This run uses the IHP SG13G2 PDK with a modified .lib file. The gates' delay, capacitance and power values were changed, so the results differ from those of the original IHP SG13G2. The other PDK files (.lef, .gds, wire RC) are unchanged.

<file path="src/rtl/alu_packet_ctrl_if.sv">
// Byte-stream bundle between the packet controller and the UART pair.
//   s_axis_*  : request bytes arriving from uart_rx into the controller
//   m_axis_*  : response bytes leaving the controller towards uart_tx
// Modports:
//   master : the UART side (feeds s_axis, drains m_axis)
//   slave  : the controller side (drives s_axis_tready and m_axis data/valid)
interface alu_packet_ctrl_if;
    logic [7:0] s_axis_tdata;
    logic       s_axis_tvalid;
    logic       s_axis_tready;
    logic [7:0] m_axis_tdata;
    logic       m_axis_tvalid;
    logic       m_axis_tready;

    modport master (
        output s_axis_tdata, s_axis_tvalid,
        input  s_axis_tready,
        input  m_axis_tdata, m_axis_tvalid,
        output m_axis_tready
    );

    modport slave (
        input  s_axis_tdata, s_axis_tvalid,
        output s_axis_tready,
        output m_axis_tdata, m_axis_tvalid,
        input  m_axis_tready
    );
endinterface

</file>
<file path="src/rtl/alu_packet_ctrl.sv">
// Packet front end for an external ALU. Parses a byte stream of
// {opcode, reserved, len_lo, len_hi, operand words (LE)}, folds the operands
// through the ALU one at a time and streams the accumulator back LSB first.
// Ports:
//   clk_i, reset_i        : rising-edge clock, asynchronous active-high reset
//   axis (slave)          : s_axis request stream in, m_axis response stream out
//   alu_op_o/a_o/b_o      : operation and operands, held from start to done
//   alu_start_o           : one-cycle start pulse
//   alu_done_i/result_i   : completion pulse and 64-bit result
//   err_o                 : one-cycle pulse on a rejected or timed-out packet
module alu_packet_ctrl #(
    parameter logic [31:0] TimeoutCycles = 32'd1000000
) (
    input  logic                    clk_i,
    input  logic                    reset_i,
    alu_packet_ctrl_if.slave        axis,
    output logic [1:0]              alu_op_o,
    output logic [31:0]             alu_a_o,
    output logic [31:0]             alu_b_o,
    output logic                    alu_start_o,
    input  logic                    alu_done_i,
    input  logic [63:0]             alu_result_i,
    output logic                    err_o
);

    typedef enum logic [2:0] {
        ST_IDLE, ST_RSVD, ST_LEN_LO, ST_LEN_HI, ST_OPERAND, ST_EXEC, ST_RESP, ST_DRAIN
    } state_e;

    localparam logic [1:0] OP_ADD = 2'b00;
    localparam logic [1:0] OP_MUL = 2'b01;
    localparam logic [1:0] OP_DIV = 2'b10;
    localparam logic [1:0] OP_BAD = 2'b11;

    function automatic logic [1:0] op_decode(input logic [7:0] code);
        case (code)
            8'had:   op_decode = OP_ADD;
            8'h63:   op_decode = OP_MUL;
            8'h5b:   op_decode = OP_DIV;
            default: op_decode = OP_BAD;
        endcase
    endfunction

    // Division takes exactly two operands, so its length is pinned to 12.
    function automatic logic header_ok(input logic [7:0] code, input logic [7:0] rsvd,
                                       input logic [15:0] len);
        logic [1:0] op_v;
        op_v = op_decode(code);
        header_ok = (op_v != OP_BAD) && (rsvd == 8'h00) && (len[1:0] == 2'b00) &&
                    (len >= 16'd12) && ((op_v != OP_DIV) || (len == 16'd12));
    endfunction

    // States in which the sender is expected to keep bytes coming.
    function automatic logic is_timed(input state_e s);
        is_timed = (s == ST_RSVD) || (s == ST_LEN_LO) || (s == ST_LEN_HI) ||
                   (s == ST_OPERAND) || (s == ST_DRAIN);
    endfunction

    state_e      state_r, state_next_s;
    logic [7:0]  opcode_r, rsvd_r, len_lo_r;
    logic [15:0] cnt_r;
    logic [1:0]  byte_idx_r;
    logic        first_r;
    logic [31:0] operand_r;
    logic [63:0] acc_r;
    logic [2:0]  resp_idx_r;
    logic [31:0] to_cnt_r;
    logic        tready_r, m_tvalid_r, start_r, err_r;
    logic [7:0]  m_tdata_r;
    logic [1:0]  op_r;
    logic [31:0] a_r, b_r;

    logic        accept_s, hdr_ok_s, timeout_hit_s, resp_fire_s, resp_last_s;
    logic [15:0] len_s;
    logic [31:0] word_s;

    assign accept_s      = axis.s_axis_tvalid && tready_r;
    assign len_s         = {axis.s_axis_tdata, len_lo_r};
    assign hdr_ok_s      = header_ok(opcode_r, rsvd_r, len_s);
    assign word_s        = {axis.s_axis_tdata, operand_r[31:8]};
    assign timeout_hit_s = (TimeoutCycles != 32'd0) && !accept_s &&
                           (to_cnt_r == TimeoutCycles - 32'd1);
    assign resp_fire_s   = m_tvalid_r && axis.m_axis_tready;
    assign resp_last_s   = (resp_idx_r == ((op_r == OP_ADD) ? 3'd3 : 3'd7));

    assign axis.s_axis_tready = tready_r;
    assign axis.m_axis_tvalid = m_tvalid_r;
    assign axis.m_axis_tdata  = m_tdata_r;
    assign alu_op_o           = op_r;
    assign alu_a_o            = a_r;
    assign alu_b_o            = b_r;
    assign alu_start_o        = start_r;
    assign err_o              = err_r;

    // State register.
    always_ff @(posedge clk_i or posedge reset_i) begin
        if (reset_i) begin
            state_r <= ST_IDLE;
        end else begin
            state_r <= state_next_s;
        end
    end

    // Next-state decode.
    always_comb begin
        state_next_s = state_r;
        case (state_r)
            ST_IDLE: begin
                if (accept_s) state_next_s = ST_RSVD;
                else          state_next_s = ST_IDLE;
            end
            ST_RSVD: begin
                if (timeout_hit_s) state_next_s = ST_IDLE;
                else if (accept_s) state_next_s = ST_LEN_LO;
                else               state_next_s = ST_RSVD;
            end
            ST_LEN_LO: begin
                if (timeout_hit_s) state_next_s = ST_IDLE;
                else if (accept_s) state_next_s = ST_LEN_HI;
                else               state_next_s = ST_LEN_LO;
            end
            ST_LEN_HI: begin
                if (timeout_hit_s)        state_next_s = ST_IDLE;
                else if (!accept_s)       state_next_s = ST_LEN_HI;
                else if (hdr_ok_s)        state_next_s = ST_OPERAND;
                else if (len_s > 16'd4)   state_next_s = ST_DRAIN;
                else                      state_next_s = ST_IDLE;
            end
            ST_OPERAND: begin
                if (timeout_hit_s) state_next_s = ST_IDLE;
                else if (accept_s && (byte_idx_r == 2'd3) && !first_r) state_next_s = ST_EXEC;
                else               state_next_s = ST_OPERAND;
            end
            ST_EXEC: begin
                if (alu_done_i) state_next_s = (cnt_r == 16'd0) ? ST_RESP : ST_OPERAND;
                else            state_next_s = ST_EXEC;
            end
            ST_RESP: begin
                if (resp_fire_s && resp_last_s) state_next_s = ST_IDLE;
                else                            state_next_s = ST_RESP;
            end
            ST_DRAIN: begin
                if (timeout_hit_s)                      state_next_s = ST_IDLE;
                else if (accept_s && (cnt_r <= 16'd1))  state_next_s = ST_IDLE;
                else                                    state_next_s = ST_DRAIN;
            end
            default: state_next_s = ST_IDLE;
        endcase
    end

    // Datapath: header capture, operand assembly, ALU handshake, response and timeout.
    always_ff @(posedge clk_i or posedge reset_i) begin
        if (reset_i) begin
            opcode_r   <= 8'h00;
            rsvd_r     <= 8'h00;
            len_lo_r   <= 8'h00;
            cnt_r      <= 16'd0;
            byte_idx_r <= 2'd0;
            first_r    <= 1'b0;
            operand_r  <= 32'd0;
            acc_r      <= 64'd0;
            resp_idx_r <= 3'd0;
            to_cnt_r   <= 32'd0;
            tready_r   <= 1'b0;
            m_tvalid_r <= 1'b0;
            m_tdata_r  <= 8'h00;
            start_r    <= 1'b0;
            err_r      <= 1'b0;
            op_r       <= 2'b00;
            a_r        <= 32'd0;
            b_r        <= 32'd0;
        end else begin
            start_r  <= 1'b0;
            err_r    <= 1'b0;
            tready_r <= (state_next_s != ST_EXEC) && (state_next_s != ST_RESP);

            if (is_timed(state_r) && (TimeoutCycles != 32'd0) && !accept_s && !timeout_hit_s) begin
                to_cnt_r <= to_cnt_r + 32'd1;
            end else begin
                to_cnt_r <= 32'd0;
            end

            if (is_timed(state_r) && timeout_hit_s) begin
                err_r <= 1'b1;
            end

            case (state_r)
                ST_IDLE:   if (accept_s) opcode_r <= axis.s_axis_tdata;
                ST_RSVD:   if (accept_s) rsvd_r   <= axis.s_axis_tdata;
                ST_LEN_LO: if (accept_s) len_lo_r <= axis.s_axis_tdata;
                ST_LEN_HI: begin
                    if (accept_s) begin
                        byte_idx_r <= 2'd0;
                        first_r    <= 1'b1;
                        if (hdr_ok_s) begin
                            op_r  <= op_decode(opcode_r);
                            cnt_r <= len_s - 16'd4;
                        end else begin
                            err_r <= 1'b1;
                            cnt_r <= (len_s > 16'd4) ? (len_s - 16'd4) : 16'd0;
                        end
                    end
                end
                ST_OPERAND: begin
                    if (accept_s) begin
                        operand_r  <= word_s;
                        byte_idx_r <= byte_idx_r + 2'd1;
                        cnt_r      <= (cnt_r != 16'd0) ? (cnt_r - 16'd1) : 16'd0;
                        if (byte_idx_r == 2'd3) begin
                            if (first_r) begin
                                acc_r   <= {32'd0, word_s};
                                first_r <= 1'b0;
                            end else begin
                                a_r     <= acc_r[31:0];
                                b_r     <= word_s;
                                start_r <= 1'b1;
                            end
                        end
                    end
                end
                ST_EXEC: begin
                    if (alu_done_i) begin
                        acc_r <= alu_result_i;
                        if (cnt_r == 16'd0) begin
                            resp_idx_r <= 3'd0;
                            m_tdata_r  <= alu_result_i[7:0];
                            m_tvalid_r <= 1'b1;
                        end
                    end
                end
                ST_RESP: begin
                    if (resp_fire_s) begin
                        if (resp_last_s) begin
                            m_tvalid_r <= 1'b0;
                        end else begin
                            resp_idx_r <= resp_idx_r + 3'd1;
                            m_tdata_r  <= acc_r[{resp_idx_r + 3'd1, 3'b000} +: 8];
                        end
                    end
                end
                ST_DRAIN: begin
                    if (accept_s) cnt_r <= (cnt_r != 16'd0) ? (cnt_r - 16'd1) : 16'd0;
                end
                default: ;
            endcase
        end
    end

endmodule

</file>
<file path="src/flat_wrapper.sv">
// flat-port wrapper written by rule: the top's interface ports become plain ports
module alu_packet_ctrl_flat 
#(
    parameter logic [31:0] TimeoutCycles = 32'd1000000
)
  (clk_i, reset_i, alu_op_o, alu_a_o, alu_b_o, alu_start_o, alu_done_i, alu_result_i, err_o, axis_s_axis_tdata, axis_s_axis_tvalid, axis_s_axis_tready, axis_m_axis_tdata, axis_m_axis_tvalid, axis_m_axis_tready);
  alu_packet_ctrl_if axis_i ();
  input  logic clk_i;
  input  logic reset_i;
  output logic [1:0] alu_op_o;
  output logic [31:0] alu_a_o;
  output logic [31:0] alu_b_o;
  output logic alu_start_o;
  input  logic alu_done_i;
  input  logic [63:0] alu_result_i;
  output logic err_o;
  input wire logic [$bits(axis_i.s_axis_tdata)-1:0] axis_s_axis_tdata;
  input wire logic [$bits(axis_i.s_axis_tvalid)-1:0] axis_s_axis_tvalid;
  output wire logic [$bits(axis_i.s_axis_tready)-1:0] axis_s_axis_tready;
  output wire logic [$bits(axis_i.m_axis_tdata)-1:0] axis_m_axis_tdata;
  output wire logic [$bits(axis_i.m_axis_tvalid)-1:0] axis_m_axis_tvalid;
  input wire logic [$bits(axis_i.m_axis_tready)-1:0] axis_m_axis_tready;
  assign axis_i.s_axis_tdata = axis_s_axis_tdata;
  assign axis_i.s_axis_tvalid = axis_s_axis_tvalid;
  assign axis_s_axis_tready = axis_i.s_axis_tready;
  assign axis_m_axis_tdata = axis_i.m_axis_tdata;
  assign axis_m_axis_tvalid = axis_i.m_axis_tvalid;
  assign axis_i.m_axis_tready = axis_m_axis_tready;
  alu_packet_ctrl #(.TimeoutCycles(TimeoutCycles)) u_core (.clk_i(clk_i), .reset_i(reset_i), .axis(axis_i), .alu_op_o(alu_op_o), .alu_a_o(alu_a_o), .alu_b_o(alu_b_o), .alu_start_o(alu_start_o), .alu_done_i(alu_done_i), .alu_result_i(alu_result_i), .err_o(err_o));
endmodule
</file>
<file path="config.mk">
export PLATFORM = ihp-sg13g2
export DESIGN_NAME = alu_packet_ctrl_flat
export DESIGN_NICKNAME = d
export VERILOG_FILES = /design/src/rtl/alu_packet_ctrl_if.sv /design/src/rtl/alu_packet_ctrl.sv /design/src/flat_wrapper.sv
export SDC_FILE = /design/constraint.sdc
export NUM_CORES = 1
export LEC_CHECK = 0
export ABC_AREA = 1
export BUFFER_PORTS_ARGS = -buffer_cell sg13g2_buf_2
export CAP_MARGIN = 20
export CORE_ASPECT_RATIO = 1.25
export CORE_MARGIN = 30
export CORE_UTILIZATION = 52
export CTS_CLUSTER_SIZE = 8
export DETAILED_ROUTE_END_ITERATION = 6
export HOLD_SLACK_MARGIN = 0.03
export LIB_FILES = /design/modified/sg13g2_stdcell_typ_1p20V_25C.lib
export PLACE_DENSITY = 0.86
export SYNTH_ARGS = -nofsm -noshare
export SYNTH_HDL_FRONTEND = slang
export SYNTH_SLANG_ARGS = --single-unit
</file>
<file path="constraint.sdc">
create_clock -name clk_i -period 5.1 [get_ports clk_i]
set_input_delay 1.02 -clock clk_i [delete_from_list [all_inputs] [get_ports clk_i]]
set_output_delay 1.02 -clock clk_i [all_outputs]
set_load 0.05 [all_outputs]
</file>
<file path="ihp-sg13g2_excerpts/config.mk">
# Some lines of ihp-sg13g2/config.mk
# A value set with ?= is a default, which the design's own settings replace.
export DONT_USE_CELLS += \
sg13g2_lgcp_1 \
sg13g2_sighold \
sg13g2_slgcp_1 \
sg13g2_dfrbp_2
export IO_PLACER_V ?= Metal2
export IO_PLACER_H ?= Metal3
export MIN_ROUTING_LAYER    ?= Metal2
export MAX_ROUTING_LAYER    ?= Metal5
</file>
<file path="ihp-sg13g2_excerpts/tech.lef">
# Some lines of ihp-sg13g2/lef/sg13g2_tech.lef
LAYER Metal1
  TYPE ROUTING ;
  DIRECTION HORIZONTAL ;
  PITCH 0.42 ;
  WIDTH 0.16 ;
END Metal1
LAYER Metal2
  TYPE ROUTING ;
  DIRECTION VERTICAL ;
  PITCH 0.48 ;
  WIDTH 0.20 ;
END Metal2
LAYER Metal3
  TYPE ROUTING ;
  DIRECTION HORIZONTAL ;
  PITCH 0.42 ;
  WIDTH 0.20 ;
END Metal3
LAYER Metal4
  TYPE ROUTING ;
  DIRECTION VERTICAL ;
  PITCH 0.48 ;
  WIDTH 0.20 ;
END Metal4
LAYER Metal5
  TYPE ROUTING ;
  DIRECTION HORIZONTAL ;
  PITCH 0.42 ;
  WIDTH 0.20 ;
END Metal5
# Some lines of ihp-sg13g2/lef/sg13g2_stdcell.lef
SITE CoreSite
  CLASS CORE ;
  SIZE 0.48 BY 3.78 ;
END CoreSite
</file>
<file path="ihp-sg13g2_excerpts/setRC.tcl">
# Some lines of ihp-sg13g2/setRC.tcl
# kohm/um and pF/um, for estimates until the routed wires are extracted.
set_layer_rc -layer Metal2 -resistance 2.53519E-03 -capacitance 1.69121E-04
set_layer_rc -layer Metal3 -resistance 1.54329E-03 -capacitance 1.82832E-04
set_layer_rc -layer Metal4 -resistance 6.31424E-04 -capacitance 1.66454E-04
set_layer_rc -layer Metal5 -resistance 6.84051E-04 -capacitance 8.57431E-05
set_wire_rc -signal -resistance 2.07259E-03 -capacitance 1.73072E-04
set_wire_rc -clock -resistance 2.48603E-03 -capacitance 1.44812E-04
</file>
<file path="ihp-sg13g2_excerpts/modified/cells.lib">
/* modified .lib: these are not the original PDK's values */
/* Excerpt of the modified library that the flow read. It holds, for a selection of cell families,
   the type with the most instances after synthesis (run 1). It also covers part of the worst setup
   path after layout (run 1). Delay tables are given for some arcs of that path, cut to the rows and
   columns near its slews and loads. Of an arc's conditions, only those that set its delay on the
   path are kept. The other tables are samples, cut to their first index points. Other cells,
   attributes and tables are omitted. */
/* /design/modified/sg13g2_stdcell_typ_1p20V_25C.lib (modified) */
library (sg13g2_stdcell_typ_1p20V_25C) {
  delay_model : table_lookup;
  capacitive_load_unit (1,pf);
  leakage_power_unit : "1pW";
  time_unit : "1ns";
  voltage_unit : "1V";
  nom_voltage : 1.2;
  power_lut_template (POWER_7x7ds1) {
    variable_1 : input_transition_time;
    variable_2 : total_output_net_capacitance;
  }
  lu_table_template (TIMING_DELAY_7x7ds1) {
    variable_1 : input_net_transition;
    variable_2 : total_output_net_capacitance;
  }
  power_lut_template (passive_POWER_7x1ds1) {
    variable_1 : input_transition_time;
  }
  cell (sg13g2_a21o_1) {
    area : 12.7008;
    cell_leakage_power : 74.3991;
    pin (X) {
      direction : "output";
      function : "((A1*A2)+B1)";
      max_capacitance : 0.3;
      timing () {
        related_pin : "A2";
        timing_sense : positive_unate;
        timing_type : combinational;
        when : "!B1";
        cell_fall (TIMING_DELAY_7x7ds1) {
          index_1 ("0.0186, 0.0966");
          index_2 ("0.001, 0.0234");
          values ( \
            "0.0693816, 0.113873", \
            "0.0909448, 0.13589" \
          );
        }
      }
    }
    pin (A1) {
      direction : "input";
      capacitance : 0.00358721;
    }
    pin (A2) {
      direction : "input";
      capacitance : 0.00370569;
    }
    pin (B1) {
      direction : "input";
      capacitance : 0.00347375;
    }
  }
  cell (sg13g2_and2_1) {
    area : 9.072;
    cell_leakage_power : 122.473;
    pin (X) {
      direction : "output";
      function : "(A*B)";
      max_capacitance : 0.3;
      timing () {
        related_pin : "A";
        timing_sense : positive_unate;
        timing_type : combinational;
        cell_rise (TIMING_DELAY_7x7ds1) {
          index_1 ("0.0186, 0.0966");
          index_2 ("0.001, 0.0234, 0.039");
          values ( \
            "0.0384525, 0.0783476, 0.103695", \
            "0.0571226, 0.0975821, 0.122886" \
          );
        }
      }
    }
    pin (A) {
      direction : "input";
      capacitance : 0.00254256;
    }
    pin (B) {
      direction : "input";
      capacitance : 0.00253612;
    }
  }
  cell (sg13g2_buf_1) {
    area : 7.2576;
    cell_leakage_power : 68.3965;
    pin (X) {
      direction : "output";
      function : "A";
      max_capacitance : 0.3;
      timing () {
        related_pin : "A";
        timing_sense : positive_unate;
        timing_type : combinational;
        cell_rise (TIMING_DELAY_7x7ds1) {
          index_1 ("0.0186, 0.0966, 0.174");
          index_2 ("0.0234, 0.039");
          values ( \
            "0.103784, 0.143002", \
            "0.134305, 0.173588", \
            "0.153701, 0.192909" \
          );
        }
      }
    }
    pin (A) {
      direction : "input";
      capacitance : 0.002535;
    }
  }
  cell (sg13g2_dfrbpq_1) {
    area : 48.9888;
    cell_leakage_power : 372.677;
    pin (Q) {
      direction : "output";
      function : "IQ";
      max_capacitance : 0.3;
      timing () {
        related_pin : "CLK";
        timing_sense : non_unate;
        timing_type : rising_edge;
        cell_rise (TIMING_DELAY_7x7ds1) {
          index_1 ("0.0186, 0.0966, 0.174");
          index_2 ("0.001, 0.0234");
          values ( \
            "0.0953503, 0.135149", \
            "0.118269, 0.158418", \
            "0.133927, 0.174003" \
          );
        }
      }
    }
    pin (CLK) {
      direction : "input";
      capacitance : 0.00293586;
      internal_power () {
        rise_power (passive_POWER_7x1ds1) {
          index_1 ("0.0186, 0.0966, 0.174");
          values ( \
            "0.0161283, 0.0155643, 0.0156029" \
          );
        }
      }
    }
    pin (D) {
      direction : "input";
      capacitance : 0.0015048;
    }
    pin (RESET_B) {
      direction : "input";
      capacitance : 0.00539186;
    }
    ff (IQ,IQN) {
      clear : "RESET_B'";
      clocked_on : "CLK";
      next_state : "D";
    }
  }
  cell (sg13g2_inv_1) {
    area : 5.4432;
    cell_leakage_power : 56.0728;
    pin (Y) {
      direction : "output";
      function : "!(A)";
      max_capacitance : 0.3;
      timing () {
        related_pin : "A";
        timing_sense : negative_unate;
        timing_type : combinational;
        cell_rise (TIMING_DELAY_7x7ds1) {
          index_1 ("0.0186, 0.0966");
          index_2 ("0.001, 0.0234, 0.039");
          values ( \
            "0.0150122, 0.0619747, 0.09354", \
            "0.0290784, 0.0929867, 0.12581" \
          );
        }
      }
    }
    pin (A) {
      direction : "input";
      capacitance : 0.00246601;
    }
  }
  cell (sg13g2_mux2_1) {
    area : 18.144;
    cell_leakage_power : 113.316;
    pin (X) {
      direction : "output";
      function : "(!S*A0)+(S*A1)";
      max_capacitance : 0.3;
      timing () {
        related_pin : "A0";
        timing_sense : positive_unate;
        timing_type : combinational;
        cell_rise (TIMING_DELAY_7x7ds1) {
          index_1 ("0.0186, 0.0966");
          index_2 ("0.001, 0.0234");
          values ( \
            "0.074652, 0.141382", \
            "0.108209, 0.175254" \
          );
        }
      }
    }
    pin (A0) {
      direction : "input";
      capacitance : 0.00278055;
    }
    pin (A1) {
      direction : "input";
      capacitance : 0.00288461;
    }
    pin (S) {
      direction : "input";
      capacitance : 0.00505031;
    }
  }
  cell (sg13g2_nand2_1) {
    area : 7.2576;
    cell_leakage_power : 35.7481;
    pin (Y) {
      direction : "output";
      function : "!(A*B)";
      max_capacitance : 0.3;
      timing () {
        related_pin : "A";
        timing_sense : negative_unate;
        timing_type : combinational;
        cell_fall (TIMING_DELAY_7x7ds1) {
          index_1 ("0.0186, 0.0966");
          index_2 ("0.001, 0.0234, 0.039");
          values ( \
            "0.0165821, 0.0682781, 0.103336", \
            "0.0291122, 0.0910795, 0.126597" \
          );
        }
      }
      timing () {
        related_pin : "B";
        timing_sense : negative_unate;
        timing_type : combinational;
        cell_fall (TIMING_DELAY_7x7ds1) {
          index_1 ("0.0186, 0.0966, 0.174");
          index_2 ("0.0234, 0.039, 0.0648");
          values ( \
            "0.0704963, 0.105522, 0.163415", \
            "0.090783, 0.12624, 0.184276", \
            "0.107997, 0.145201, 0.204033" \
          );
        }
      }
      internal_power () {
        related_pin : "B";
        rise_power (POWER_7x7ds1) {
          index_1 ("0.0186, 0.0966");
          index_2 ("0.001, 0.0234");
          values ( \
            "0.00268541, 0.00288852", \
            "0.0024754, 0.00270112" \
          );
        }
      }
    }
    pin (A) {
      direction : "input";
      capacitance : 0.00279935;
    }
    pin (B) {
      direction : "input";
      capacitance : 0.00288878;
    }
  }
  cell (sg13g2_o21ai_1) {
    area : 9.072;
    cell_leakage_power : 65.8528;
    pin (Y) {
      direction : "output";
      function : "!((A1+A2)*B1)";
      max_capacitance : 0.3;
      timing () {
        related_pin : "B1";
        timing_sense : negative_unate;
        timing_type : combinational;
        when : "(!A1 * A2)";
        cell_rise (TIMING_DELAY_7x7ds1) {
          index_1 ("0.0186, 0.0966");
          index_2 ("0.001, 0.0234");
          values ( \
            "0.0238523, 0.0945153", \
            "0.0454927, 0.134003" \
          );
        }
      }
      internal_power () {
        related_pin : "B1";
        rise_power (POWER_7x7ds1) {
          index_1 ("0.0186, 0.0966, 0.174");
          index_2 ("0.001, 0.0234, 0.039");
          values ( \
            "0.0019678, 0.00256453, 0.00255567", \
            "0.00178959, 0.00229028, 0.00233556", \
            "0.00196188, 0.0021222, 0.00228064" \
          );
        }
      }
    }
    pin (A1) {
      direction : "input";
      capacitance : 0.00333783;
    }
    pin (A2) {
      direction : "input";
      capacitance : 0.00330719;
    }
    pin (B1) {
      direction : "input";
      capacitance : 0.00317753;
    }
  }
  cell (sg13g2_or4_1) {
    area : 14.5152;
    cell_leakage_power : 86.8763;
    pin (X) {
      direction : "output";
      function : "(A+B+C+D)";
      max_capacitance : 0.3;
      timing () {
        related_pin : "A";
        timing_sense : positive_unate;
        timing_type : combinational;
        cell_rise (TIMING_DELAY_7x7ds1) {
          index_1 ("0.0186, 0.0966, 0.174");
          index_2 ("0.001, 0.0234");
          values ( \
            "0.039179, 0.0795708", \
            "0.0641654, 0.104468", \
            "0.0814314, 0.122451" \
          );
        }
      }
    }
    pin (A) {
      direction : "input";
      capacitance : 0.00297603;
    }
    pin (B) {
      direction : "input";
      capacitance : 0.00287172;
    }
    pin (C) {
      direction : "input";
      capacitance : 0.00283405;
    }
    pin (D) {
      direction : "input";
      capacitance : 0.00273963;
    }
  }
  cell (sg13g2_xnor2_1) {
    area : 14.5152;
    cell_leakage_power : 85.6975;
    pin (Y) {
      direction : "output";
      function : "!(A^B)";
      max_capacitance : 0.3;
      timing () {
        related_pin : "A";
        timing_sense : non_unate;
        timing_type : combinational;
        cell_rise (TIMING_DELAY_7x7ds1) {
          index_1 ("0.0186, 0.0966");
          index_2 ("0.001, 0.0234");
          values ( \
            "0.0527642, 0.180823", \
            "0.0794797, 0.212026" \
          );
        }
      }
    }
    pin (A) {
      direction : "input";
      capacitance : 0.00505961;
    }
    pin (B) {
      direction : "input";
      capacitance : 0.00457948;
    }
  }
}
</file>
# results with the modified .lib
; After elaboration in Yosys (flattened, before gate mapping)
; Index checks and enable logic that the tools add are counted.
[totals]
word_cells = 164
register_bits = 255
memories = 0
mem_bits_rw = 0
latch_bits = 0
rom_bits = 0
[classes]
shift = 1
add_sub_neg = 5
order_cmp = 3
n_eq_ne = 28
div_mod_pow = 0
multipliers = 0
reduce_logical = 46
mux = 61
n_bitwise = 1
[op_table]
columns = cell, count
row1 = 64-bit two-way mux, 4
row2 = 64-bit case mux with 2 select lines, 1
row3 = 16-bit two-way mux, 5
row4 = 64-bit by 7-bit variable part select with 8-bit output, 1
row5 = 3-bit two-way mux, 16
row6 = 32-bit by 1-bit adder with 32-bit output (second input constant), 1
row7 = 32-bit by 20-bit == test with 1-bit output (second input constant), 1
row8 = 32-bit two-way mux, 1
row9 = 8-bit two-way mux, 4
row10 = 16-bit case mux with 2 select lines, 1
row11 = 3-bit case mux with 8 select lines, 1
row12 = 1-bit two-way mux, 18
row13 = 16-bit by 4-bit == test with 1-bit output (second input constant), 1
row14 = 8-bit by 7-bit == test with 1-bit output (second input constant), 2
row15 = 16-bit by 4-bit greater-or-equal comparator with 1-bit output (second input constant), 1
row16 = 16-bit by 3-bit greater-than comparator with 1-bit output (second input constant), 1
row17 = 16-bit by 1-bit less-or-equal comparator with 1-bit output (second input constant), 1
row18 = 16-bit logical NOT, 1
row19 = 8-bit case mux with 2 select lines, 1
row20 = 16-bit nonzero test, 1
row21 = 16-bit by 1-bit subtractor with 16-bit output (second input constant), 1
row22 = 16-bit by 3-bit subtractor with 16-bit output (second input constant), 1
row23 = 1-bit logical AND, 15
row24 = 5-bit AND reduction, 3
row25 = other kinds (27), 62

; Depth between registers and ports, before layout
; Gate-level depths: netlist (run 1).
[depth]
word_depth = 13
ltp_mapped = 23
ltp_nobuf = 23

; Worst setup path before layout (run 1)
; No wires, ideal clock.
[synth_timing]
kind = input -> register
startpoint = in axis_s_axis_tdata[3]
endpoint = reg u_core.cnt_r[1]
setup_time_ns = 0.075
required_ns = 5.025
n_path_buf = 1
stages = 11
slack_ns = 3.327
t_arrival_ns = 1.698
path_cell_list = inv_1 -> nand4_1 -> inv_1 -> nand4_1 -> nand3b_1 -> nand2_1 -> buf_1 -> inv_1 -> a21o_1 -> inv_1 -> a22oi_1
[synth_via]
elab_chain_len = 6
elab_cells_between_ends = 10
cone_classes = order compare (2) / eq/ne (1) / mux (4) / reduce/logical (3)
[synth_rtl]
columns = element, line
row1 = "start, declared", flat_wrapper.sv:17  ; input wire logic [$bits(axis_i.s_axis_tdata)-1:0] axis_s_axis_tdata;
row2 = 16-bit by 4-bit greater-or-equal comparator with 1-bit output / 16-bit by 4-bit == test with 1-bit output (equally long branches), alu_packet_ctrl.sv:50  ; (len >= 16'd12) && ((op_v != OP_DIV) || (len == 16'd12));
row3 = 1-bit logical AND / 1-bit logical OR (equally long branches), "alu_packet_ctrl.sv:49, alu_packet_ctrl.sv:50"
row4 = 1-bit logical AND, alu_packet_ctrl.sv:50
row5 = 16-bit two-way mux *, alu_packet_ctrl.sv:195  ; if (hdr_ok_s) begin
row6 = 16-bit two-way mux *, alu_packet_ctrl.sv:192  ; if (accept_s) begin
row7 = 16-bit case mux with 2 select lines *, alu_packet_ctrl.sv:187  ; case (state_r)
row8 = "end signal, assigned", alu_packet_ctrl.sv:197  ; cnt_r <= len_s - 16'd4;
row9 = "end signal, assigned", alu_packet_ctrl.sv:200  ; cnt_r <= (len_s > 16'd4) ? (len_s - 16'd4) : 16'd0;
row10 = "end signal, assigned", alu_packet_ctrl.sv:208  ; cnt_r <= (cnt_r != 16'd0) ? (cnt_r - 16'd1) : 16'd0;
row11 = "end, declared", alu_packet_ctrl.sv:61  ; logic [15:0] cnt_r;
; Mark *: on every way between the ends. The rest lies on a longest branch, timed or not. The select of a mux whose other input is x is not followed.
; A chain may end at the register's enable or synchronous reset.

; Worst setup path in the final report (run 1)
[layout_timing]
startpoint = in axis_s_axis_tvalid
endpoint = reg u_core.acc_r[38]
[layout_via]
elab_chain_len = 3
[layout_rtl]
columns = element, line
row1 = "start, declared", flat_wrapper.sv:18  ; input wire logic [$bits(axis_i.s_axis_tvalid)-1:0] axis_s_axis_tvalid;
row2 = 1-bit logical AND, alu_packet_ctrl.sv:77  ; assign accept_s = axis.s_axis_tvalid && tready_r;
row3 = 2-bit by 1-bit inequality test with 1-bit output (no line), --
row4 = 5-bit AND reduction (no line), --
row5 = "end signal, assigned", alu_packet_ctrl.sv:211  ; acc_r <= {32'd0, word_s};
row6 = "end signal, assigned", alu_packet_ctrl.sv:223  ; acc_r <= alu_result_i;
row7 = "end, declared", alu_packet_ctrl.sv:65  ; logic [63:0] acc_r;
; Every way passes these cells.

; Use of the excerpt's cells after synthesis (run 1)
[synth_cells_by_type]
columns = cell_type, count, total_area_um2
row1 = nand2_1, 384, 2786.9
row2 = o21ai_1, 273, 2476.7
row3 = inv_1, 261, 1420.7
row4 = dfrbpq_1, 247, 12100.2
row5 = buf_1, 58, 420.9
row6 = a21o_1, 22, 279.4
row7 = mux2_1, 8, 145.2
row8 = or4_1, 8, 116.1
row9 = and2_1, 3, 27.2
row10 = xnor2_1, 2, 29.0
row11 = types not in the excerpt (16), 189, 1846.9
row12 = total, 1455, 21649.3

; Slew, load and delay along the final worst setup path (run 1)
; Extracted parasitics: loads include the wires, and delays are computed at the effective capacitance, not at the whole load.
[layout_launch]
kind = input -> register
input_arrival_ns = 1.0200
[layout_arcs]
columns = cell_type, arc, edge_in_out, wire_delay_in_ns, input_slew_ns, fanout, load_cap_pF, arc_delay_ns, out_arrival_ns
row1 = buf_2, A -> X, rise -> rise, 0.0001, 0.0002, 1, 0.0038, 0.0463, 1.0664
row2 = nand2_1, A -> Y, rise -> fall, 0.0000, 0.0172, 5, 0.0264, 0.0742, 1.1407
row3 = inv_1, A -> Y, fall -> rise, 0.0006, 0.0859, 3, 0.0122, 0.0579, 1.1991
row4 = nand2_1, B -> Y, rise -> fall, 0.0001, 0.0492, 6, 0.0250, 0.0820, 1.2812
row5 = a21o_1, A2 -> X, fall -> fall, 0.0002, 0.0826, 1, 0.0047, 0.0945, 1.3760
row6 = inv_1, A -> Y, fall -> rise, 0.0001, 0.0221, 3, 0.0126, 0.0403, 1.4164
row7 = buf_1, A -> X, rise -> rise, 0.0002, 0.0421, 7, 0.0328, 0.1362, 1.5527
row8 = buf_1, A -> X, rise -> rise, 0.0006, 0.1252, 8, 0.0359, 0.1726, 1.7259
row9 = buf_1, A -> X, rise -> rise, 0.0006, 0.1368, 8, 0.0308, 0.1628, 1.8893
row10 = buf_1, A -> X, rise -> rise, 0.0002, 0.1186, 8, 0.0321, 0.1616, 2.0510
row11 = buf_1, A -> X, rise -> rise, 0.0004, 0.1232, 6, 0.0271, 0.1503, 2.2017
row12 = buf_1, A -> X, rise -> rise, 0.0001, 0.1052, 8, 0.0302, 0.1535, 2.3552
row13 = nand3_1, A -> Y, rise -> fall, 0.0002, 0.1161, 1, 0.0045, 0.0536, 2.4090
row14 = o21ai_1, B1 -> Y, fall -> rise, 0.0000, 0.0416, 1, 0.0031, 0.0372, 2.4463
[layout_path_end]
t_arrival_ns = 2.4463
required_ns = 5.2878
slack_ns = 2.8415

# results with the modified .lib
==> results by group, run 1 <==
Setup path
  – Top delay family on crit path: buffers and inverters
  – Most frequent CP cell: buf_1
  – Slowest-stage cell, CP: buf_1
  – Worst Path Max Fanout: 8
  – Crit path launch: axis_s_axis_tvalid
  – Max incr delay on CP: 0.17 ns
  – Crit path arrival time: 2.45 ns
  – Critical path class: primary input to flip-flop
  – CP Cell Sequence: buf_2, nand2_1, inv_1, nand2_1, a21o_1, inv_1, buf_1, buf_1, buf_1, buf_1, buf_1, buf_1, nand3_1, o21ai_1
  – CP startpoint kind: primary input
  – Buf/Inv on CP: 9
  – Endpoint class of the critical path: flip-flop
  – Critical Path RT: 5.29 ns
  – R2r startpoint: u_core.state_r[0]

Placed design
  – Cells after DPL: 1,670
  – Final Wtd Congestion: 0.542
  – Detailed placement HPWL: 37,900 um
  – IO buf count: 154

Detailed routing
  – Vias/cell: 6.31
  – Initial DRT Pass Iterations: 5
  – WL Metal2: 25,600 um
  – DR WL/cell: 28.0 um
  – WL final: 48,000 um
  – Routed wire length on Metal4: 3840 um
  – Metal3 wire len: 18,500 um
  – Initial DRC count: 886
  – Via count: 10,800
  – # DRC: 0
  – Routed Antenna Nets: 0

STA
  – Unrepaired setup endpoints after global routing: no
  – Worst slew margin: 0.905
  – Fin. max-slew vios: 0
  – Final setup fails: 0
  – Final Skew: 0.00653 ns
  – Hold_ws: 0.177 ns
  – Period utilization: 0.443
  – Min cycle time layout: 2.26 ns
  – Max-fanout violation count: 0
  – FMAX: 443 MHz
  – Setup TNS: 0 ns
  – Least-Margin Pin Slew: 0.238 ns
  – Final Hold Violating Endpoints: 0

Yosys
  – Most instantiated cells after synthesis: 384 x nand2_1, 273 x o21ai_1, 261 x inv_1, 247 x dfrbpq_1, 94 x nand3_1
  – Synth top area cells: dfrbpq_1 56%, nand2_1 13%, o21ai_1 11%
  – Netlist cell types: 26
  – Main synth FF type: dfrbpq_1
  – Mapped cell area: 21,600 um2
  – Syn Inst Count: 1,455
  – Sequential fraction of the synthesis area: 0.559
  – Share of the synthesized area in the top cell type: 0.559
  – Post-Syn Area per Cell: 14.9 um2
  – Count leader, synth: nand2_1
  – Syn_nets: 1,532
  – Ys Warns: 1
  – Yosys reg bits: 247
  – Yosys top cell by area: dfrbpq_1

Clock tree
  – CTS tree: built
  – CTS Hold Buffers Added: 0
  – Skew-Pair Late Insertion Delay: 0.27 ns
  – Post-CTS Setup Bufs: 0
  – Clk root buf: buf_8
  – TritonCTS buffer count: 40
  – Clk slew on worst S/H paths: 0.02 ns
  – CTS resizes: 0
  – Max clock buf depth: 3
  – Clk sinks: 247
  – Number of H-tree levels: 3

Power
  – Internal: 7.62 mW
  – Peak supply drop: 4350 uV
  – Net Switching: 1.97 mW
  – Switching share of power: 0.205
  – Clk pwr share: 0.242
  – Combinational share of power: 0.191
  – Power per cell area: 382 nW/um2
  – Sequential share of power: 0.566
  – Leakage: 721 nW

Die
  – Die Ht: 288 um
  – Initial Util: 0.525
  – I/O Pins: 155
  – Area of the core: 41,300 um2
  – Num rows: 60
  – Die X: 243 um
  – Well Taps: 0
  – Die footprint: 69,900 um2

Global route
  – First-pass GRT wire length: 72,800 um
  – Initial antenna violation count: 0
  – Largest net degree at the start of global routing: 9
  – Vias in the first global route: 10,200
  – Grt total ovfl: 0
  – GRT Total Usage: 0.0896

Final layout
  – Total Nets Final: 1,789
  – Synthesis-to-layout area growth: 16.0%
  – Ant. Diodes: 0
  – Final core area utilization: 0.609
  – Fraction of layout cells with a size suffix above 1: 0.122
  – Fin cells: 1,712

Job
  – Max-Cap Viols: 0

Hold path
  – Worst hold path type: flip-flop to flip-flop
  – Hold Startpoint: u_core.operand_r[19]

Run status
  – Status: finished clean
[final cells by class]
cell class	instances	area, um2
inverter	270	1490
fill	2104	16100
sequential	247	12100
multi-input combinational	872	7540
clock buffer	42	1670
timing repair buffer	281	2320
[path summary, 6_finish.rpt]
path,to,slack [ns],cells after the start
max,u_core.acc_r[38],2.84,14
min,u_core.operand_r[19],0.18,2
max reg2reg,u_core.acc_r[38],3.44,16
min reg2reg,u_core.operand_r[19],0.18,2
max in group asynchronous,u_core.alu_b_o[28],2.95,7
min in group asynchronous,u_core.alu_a_o[31],0.98,2
[cells by family after synthesis]
family          count (synthesis)  synth area share
compound gates                300             0.130
xor+xnor                        3           0.00201
flops                         247             0.559
mux                             8           0.00670
buf+inv                       336            0.0928
simple gates                  561             0.210
[registers in the layout (all words and copies together) (netlist names)]
register	count
u_core.rsvd_r	8
u_core.cnt_r	16
u_core.acc_r	64
u_core.opcode_r	8
u_core.axis.s_axis_tready	1
u_core.operand_r	24
u_core.alu_start_o	1
u_core.state_r	3
u_core.resp_idx_r	3
u_core.to_cnt_r	32
u_core.axis.m_axis_tdata	8
u_core.err_o	1
u_core.byte_idx_r	2
u_core.alu_op_o	2
u_core.alu_a_o	32
u_core.len_lo_r	8
u_core.first_r	1
u_core.axis.m_axis_tvalid	1
u_core.alu_b_o	32
[through the flow]
step / area, um2 / power, mW / setup slack, ns
after detailed placement: 23400 / 7.26 / 2.59
final: 25100 / 9.59 / 2.84
after global placement: 23400 / 7.20 / 2.67
after CTS: 25100 / 9.60 / 2.89
after global routing: 25100 / 9.88 / 2.73
after floorplan: 21600 / 6.65 / 0.925
[layer usage]
| layer | track usage | share of wire | vias up |
|---|---|---|---|
| Metal5 | 0 | 0.00031 | - |
| Metal4 | 0.00713 | 0.080 | 2 |
| Metal3 | 0.121 | 0.39 | 491 |
| Metal2 | 0.242 | 0.53 | 4952 |
| Metal1 | - | - | 5359 |
[power by group through the flow]
stage | registers, mW | logic (mW) | clock network, mW
after detailed placement | 5.45 | 1.81 | 0
after CTS | 5.43 | 1.84 | 2.33
after global routing | 5.47 | 2.00 | 2.40
final | 5.43 | 1.84 | 2.33
after floorplan | 5.68 | 0.974 | 0
after global placement | 5.44 | 1.76 | 0
[placed cells by master, fill, tap and decap left out]
cell,synthesis,routed
nand2_1,384,384
o21ai_1,273,273
inv_1,261,261
dfrbpq_1,247,247
buf_2,5,155
buf_1,58,127
nand3_1,94,94
nand4_1,42,42
buf_16,0,32
a21o_1,22,22
nand2b_1,19,19
buf_8,1,9
or4_1,8,8
mux2_1,8,8
inv_2,8,8
or3_1,3,3
a22oi_1,3,3
and2_1,3,3
xnor2_1,2,2
nand2_2,2,2
or2_1,2,2
nand3b_1,2,2
a21oi_1,2,2
nand2b_2,2,2
xor2_1,1,1
inv_4,1,1
[worst reg2reg max path: cells and delay by family (launching register included)]
family / cells / stage delay, ns
compound gates: 2 / 0.13
buf+inv: 10 / 1.10
flops: 1 / 0.12
simple gates: 4 / 0.22
(Power assumes the default switching activity.)
==> inputs of run 2 (changes only) <==
Settings changed: ABC_AREA 1 to 0.
Clock period 5.1 ns to 2.3 ns, I/O delays scaled along.
# results with the modified .lib
==> results by group, run 2 <==
Clock tree
  – CTS Hold Buffers Added: 0
  – CTS resizes: 0
  – Number of H-tree levels: 3
  – Post-CTS Setup Bufs: 0
  – Clk sinks: 247
  – Clk root buf: buf_8
  – Max clock buf depth: 3
  – Skew-Pair Late Insertion Delay: 0.27 ns
  – CTS tree: built
  – Clk slew on worst S/H paths: 0.02 ns
  – TritonCTS buffer count: 40

Setup path
  – Reg2Reg Setup Slack: 0.80 ns
  – Reg2reg end: u_core.acc_r[18]
  – R2r startpoint: u_core.state_r[0]
  – Crit path arrival time: 1.70 ns
  – Worst Path Max Fanout: 8
  – Worst Reg-to-Reg Cells: 9
  – Critical path class: primary input to flip-flop
  – CP startpoint kind: primary input
  – Crit path launch: axis_s_axis_tvalid
  – Critical Path RT: 2.49 ns
  – Critical Path End: u_core.acc_r[18]
  – Endpoint class of the critical path: flip-flop

Yosys
  – Syn_nets: 1,185
  – Count leader, synth: dfrbpq_1
  – Synth top area cells: dfrbpq_1 56%, mux2_1 10%, o21ai_1 4.1%
  – Yosys top cell by area: dfrbpq_1
  – Share of the synthesized area in the top cell type: 0.558
  – Mapped cell area: 21,700 um2
  – Post-Syn Area per Cell: 19.6 um2
  – Ys Warns: 1
  – Netlist cell types: 35
  – Most instantiated cells after synthesis: 247 x dfrbpq_1, 125 x mux2_1, 97 x o21ai_1, 88 x nor2_1, 77 x a21oi_1
  – Sequential fraction of the synthesis area: 0.558
  – Yosys reg bits: 247
  – Main synth FF type: dfrbpq_1
  – Syn Inst Count: 1,108

Final layout
  – Final core area utilization: 0.599
  – Commonest cells after routing, fill and taps aside: 247 x dfrbpq_1, 163 x buf_2, 125 x mux2_1, 117 x buf_1, 97 x o21ai_1
  – Largest register FFs: 64
  – Ant. Diodes: 0
  – Fraction of layout cells with a size suffix above 1: 0.163
  – Fin cells: 1,339
  – Total Nets Final: 1,416
  – Design Area, Final: 24,700 um2
  – Leading cell type in the layout, fill and taps excluded: dfrbpq_1
  – Largest Register: u_core.acc_r
  – Synthesis-to-layout area growth: 14.0%

Die
  – Die Ht: 288 um
  – Area of the core: 41,300 um2
  – Die footprint: 69,900 um2
  – I/O Pins: 155
  – Die X: 243 um
  – Initial Util: 0.525
  – Well Taps: 0
  – Num rows: 60

Power
  – Power per cell area: 820 nW/um2
  – Leakage: 751 nW
  – Power Total: 20.3 mW
  – Peak supply drop: 20,000 uV

STA
  – Fin. max-slew vios: 0
  – Final Hold Violating Endpoints: 0
  – Final Skew: 0.00665 ns
  – Max-fanout violation count: 0
  – Setup TNS: 0 ns
  – Min cycle time layout: 1.51 ns
  – Period utilization: 0.655
  – Least-Margin Pin Slew: 0.421 ns
  – FMAX: 664 MHz
  – Unrepaired setup endpoints after global routing: no
  – Final setup fails: 0
  – Final Worst Setup Slack: 0.795 ns
  – Hold_ws: 0.172 ns
  – Worst slew margin: 0.832

Placed design
  – Post-Place Worst Slack: 0.548 ns
  – Final Wtd Congestion: 0.529
  – Cells after DPL: 1,297
  – Dpl cell area: 23,000 um2
  – IO buf count: 154
  – Detailed placement HPWL: 35,300 um

Global route
  – Initial antenna violation count: 0
  – Largest net degree at the start of global routing: 9
  – GRT Total Usage: 0.0832
  – Vias in the first global route: 9,012
  – First-pass GRT wire length: 67,300 um
  – Grt total ovfl: 0

Detailed routing
  – Routed wire length on Metal4: 2110 um
  – Initial DRC count: 642
  – Metal3 wire len: 19,200 um
  – WL Metal2: 23,800 um
  – DR WL/cell: 33.7 um
  – Via count: 9,077
  – Top routing layer in use: Metal5
  – # DRC: 0
  – Initial DRT Pass Iterations: 4
  – Vias/cell: 6.78
  – Routed Antenna Nets: 0
  – WL final: 45,200 um

Job
  – Max-Cap Viols: 0

Run status
  – Status: finished clean

Hold path
  – Worst hold path type: flip-flop to flip-flop
==> run 2: cell types whose count changed after synthesis, moves of 42 or more <==
cell,change
and2_1,+46
nor2_1,+88
nand2_1,-328
o21ai_1,-176
a21oi_1,+75
inv_1,-217
mux2_1,+117
nand3_1,-42
==> run 2: area by class of cell <==
class	instances	area [um2]
inverters	44	241
repair buffers	280	2340
flip-flops and latches	247	12100
clock buffers	42	1670
multi-input cells	726	8360
fillers	1949	16500
==> run 2: logic make-up after synthesis <==
family                    synth area share
muxes                                0.126
AOI/OAI and AO/OA                   0.0857
xor gates and xnor gates            0.0281
DFF                                  0.558
buffers and inverters               0.0559
and+or+nand+nor                      0.146
==> run 2: worst max-delay path, cell delays in order <==
cell and delay (ns):
buf_2 0.06, nand2_2 0.07, nor3_2 0.11, nand3_1 0.12, o21ai_1 0.34, buf_2 0.21, buf_1 0.19, nor2_1 0.08
a21oi_1 0.06
==> run 2: power by group <==
group | internal [mW] | switching (mW) | total [mW]
clock network | 3.84 | 1.30 | 5.14
logic | 1.88 | 1.62 | 3.49
registers | 10.9 | 0.745 | 11.6
==> run 2: per-layer routing <==
layer | vias to the layer above | GRT usage
Metal3 | 297 | 0.123
Metal5 | - | 0
Metal4 | 4 | 0.00573
Metal2 | 4258 | 0.213
Metal1 | 4518 | -
==> run 2: how the worst min path moves through the flow <==
stage	slack, ns	startpoint	endpoint	depth (start not counted)
after detailed placement	0.17	u_core.cnt_r[15]	u_core.cnt_r[15]	2
after floorplan	0.16	u_core.cnt_r[15]	u_core.cnt_r[15]	2
after CTS	0.17	u_core.cnt_r[15]	u_core.cnt_r[15]	2
final	0.17	u_core.cnt_r[15]	u_core.cnt_r[15]	2
after global placement	0.17	u_core.cnt_r[15]	u_core.cnt_r[15]	2
after global routing	0.18	u_core.cnt_r[15]	u_core.cnt_r[15]	2
==> inputs of run 3 (changes only) <==
Settings changed: PLACE_DENSITY 0.86 to 0.89.
Clock period 2.3 ns to 1.2 ns, I/O delays scaled along.
# results with the modified .lib
==> results by group, run 3 (synthesis results as in run 2) <==
Detailed routing
  – Vias/cell: 6.95
  – Routed wire length on Metal4: 3580 um
  – Routed Antenna Nets: 0
  – DR WL/cell: 35.7 um
  – Via count: 9,532
  – WL Metal2: 25,100 um
  – Initial DRT Pass Iterations: 4
  – # DRC: 0
  – Metal3 wire len: 20,300 um
  – Initial DRC count: 699
  – WL final: 49,000 um

Hold path
  – Hold Startpoint: alu_result_i[40]
  – Worst hold path type: primary input to flip-flop

Final layout
  – Largest Register: u_core.acc_r
  – Commonest cells after routing, fill and taps aside: 247 x dfrbpq_1, 183 x buf_2, 125 x mux2_1, 103 x buf_1, 97 x o21ai_1
  – Ant. Diodes: 0
  – Largest register FFs: 64
  – Fraction of layout cells with a size suffix above 1: 0.193
  – Fill count: 1,884
  – Final core area utilization: 0.614
  – Leading cell type in the layout, fill and taps excluded: dfrbpq_1
  – Design Area, Final: 25,300 um2
  – Total Nets Final: 1,448
  – Area taken by multi-input logic gates: 8360 um2
  – Synthesis-to-layout area growth: 17.0%
  – Register Area: 12,100 um2

STA
  – Worst slew margin: 0.878
  – Final setup fails: 0
  – Hold_ws: 0.0965 ns
  – Period utilization: 0.934
  – FMAX: 893 MHz
  – Final Hold Violating Endpoints: 0
  – Unrepaired setup endpoints after global routing: no
  – Least-Margin Pin Slew: 0.305 ns
  – Min cycle time layout: 1.12 ns
  – Final Worst Setup Slack: 0.0796 ns
  – Setup TNS: 0 ns
  – Final Skew: 0.00906 ns
  – Max-fanout violation count: 0
  – Fin. max-slew vios: 0

Clock tree
  – Clk sinks: 247
  – Number of H-tree levels: 3
  – Clk slew on worst S/H paths: 0.02 ns
  – TritonCTS buffer count: 40
  – Max clock buf depth: 3
  – CTS resizes: 0
  – CTS tree: built
  – Skew-Pair Late Insertion Delay: 0.27 ns
  – CTS Hold Buffers Added: 0
  – Post-CTS Setup Bufs: 0
  – Clk root buf: buf_8

Setup path
  – Crit path launch: u_core.state_r[2]
  – R2r startpoint: u_core.state_r[2]
  – Worst Path Max Fanout: 8
  – Critical Path RT: 1.39 ns
  – Crit path arrival time: 1.32 ns
  – Endpoint class of the critical path: flip-flop
  – Critical path class: flip-flop to flip-flop
  – CP startpoint kind: flip-flop

Die
  – Num rows: 60
  – Die footprint: 69,900 um2
  – I/O Pins: 155
  – Area of the core: 41,300 um2
  – Well Taps: 0
  – Initial Util: 0.525
  – Die Ht: 288 um
  – Die X: 243 um

Global route
  – GRT Total Usage: 0.0912
  – Initial antenna violation count: 0
  – First-pass GRT wire length: 72,800 um
  – Largest net degree at the start of global routing: 9
  – Vias in the first global route: 9,437
  – Grt total ovfl: 0

Placed design
  – IO buf count: 154
  – Post-Place Worst Slack: 0.0183 ns
  – Dpl cell area: 23,700 um2
  – Final Wtd Congestion: 0.541
  – Detailed placement HPWL: 37,000 um

Power
  – Switching share of power: 0.184
  – Leakage: 740 nW
  – Clk pwr share: 0.251
  – Internal: 32.1 mW
  – Sequential share of power: 0.568
  – Combinational share of power: 0.181
  – Peak supply drop: 35,800 uV
  – Power per cell area: 1550 nW/um2
  – Net Switching: 7.22 mW

Job
  – Max-Cap Viols: 0

Run status
  – Status: finished clean
run 3: routing by layer:
layer | global-route usage | part of all wire
Metal2 | 0.234 | 0.51
Metal3 | 0.132 | 0.41
Metal4 | 0.00926 | 0.073
Metal5 | 0 | 0
run 3: final cells by class:
class,count,share of cell area
flip-flops and latches,247,0.477
multi-input cells,726,0.330
repair buffers,312,0.117
clock buffers,42,0.0660
inverters,44,0.00966
run 3: worst paths after layout:
kind,to,slack [ns],cells after the start
setup reg to reg,u_core.acc_r[5],0.08,6
hold reg to reg,u_core.cnt_r[15],0.18,2
max in group asynchronous,u_core.alu_a_o[10],0.55,5
min in group asynchronous,u_core.alu_b_o[24],0.17,2
setup / recovery,u_core.acc_r[5],0.08,6
hold / removal,u_core.acc_r[40],0.1,3
run 3: worst max-delay path, stage by stage (launching register included):
cell	delay [ns]
dfrbpq_1	0.14
nor2b_1	0.17
nand2_1	0.14
buf_1	0.19
buf_1	0.21
a21oi_1	0.13
a21oi_1	0.06
run 3: power groups by stage:
| stage | clock (mW) | combinational [mW] | sequential (mW) |
|---|---|---|---|
| after detailed placement | 0 | 6.92 | 22.4 |
| after global routing | 10.2 | 7.65 | 22.5 |
| final | 9.87 | 7.14 | 22.3 |
| after global placement | 0 | 6.71 | 22.3 |
| after CTS | 9.88 | 7.06 | 22.3 |
| after floorplan | 0 | 5.35 | 22.0 |
run 3: per-stage QoR:
stage               std cells  total power [mW]
floorplan                1108              27.3
global placement         1329              29.0
detailed placement       1329              29.3
CTS                      1371              39.3
global route             1371              40.3
finish                   1371              39.4
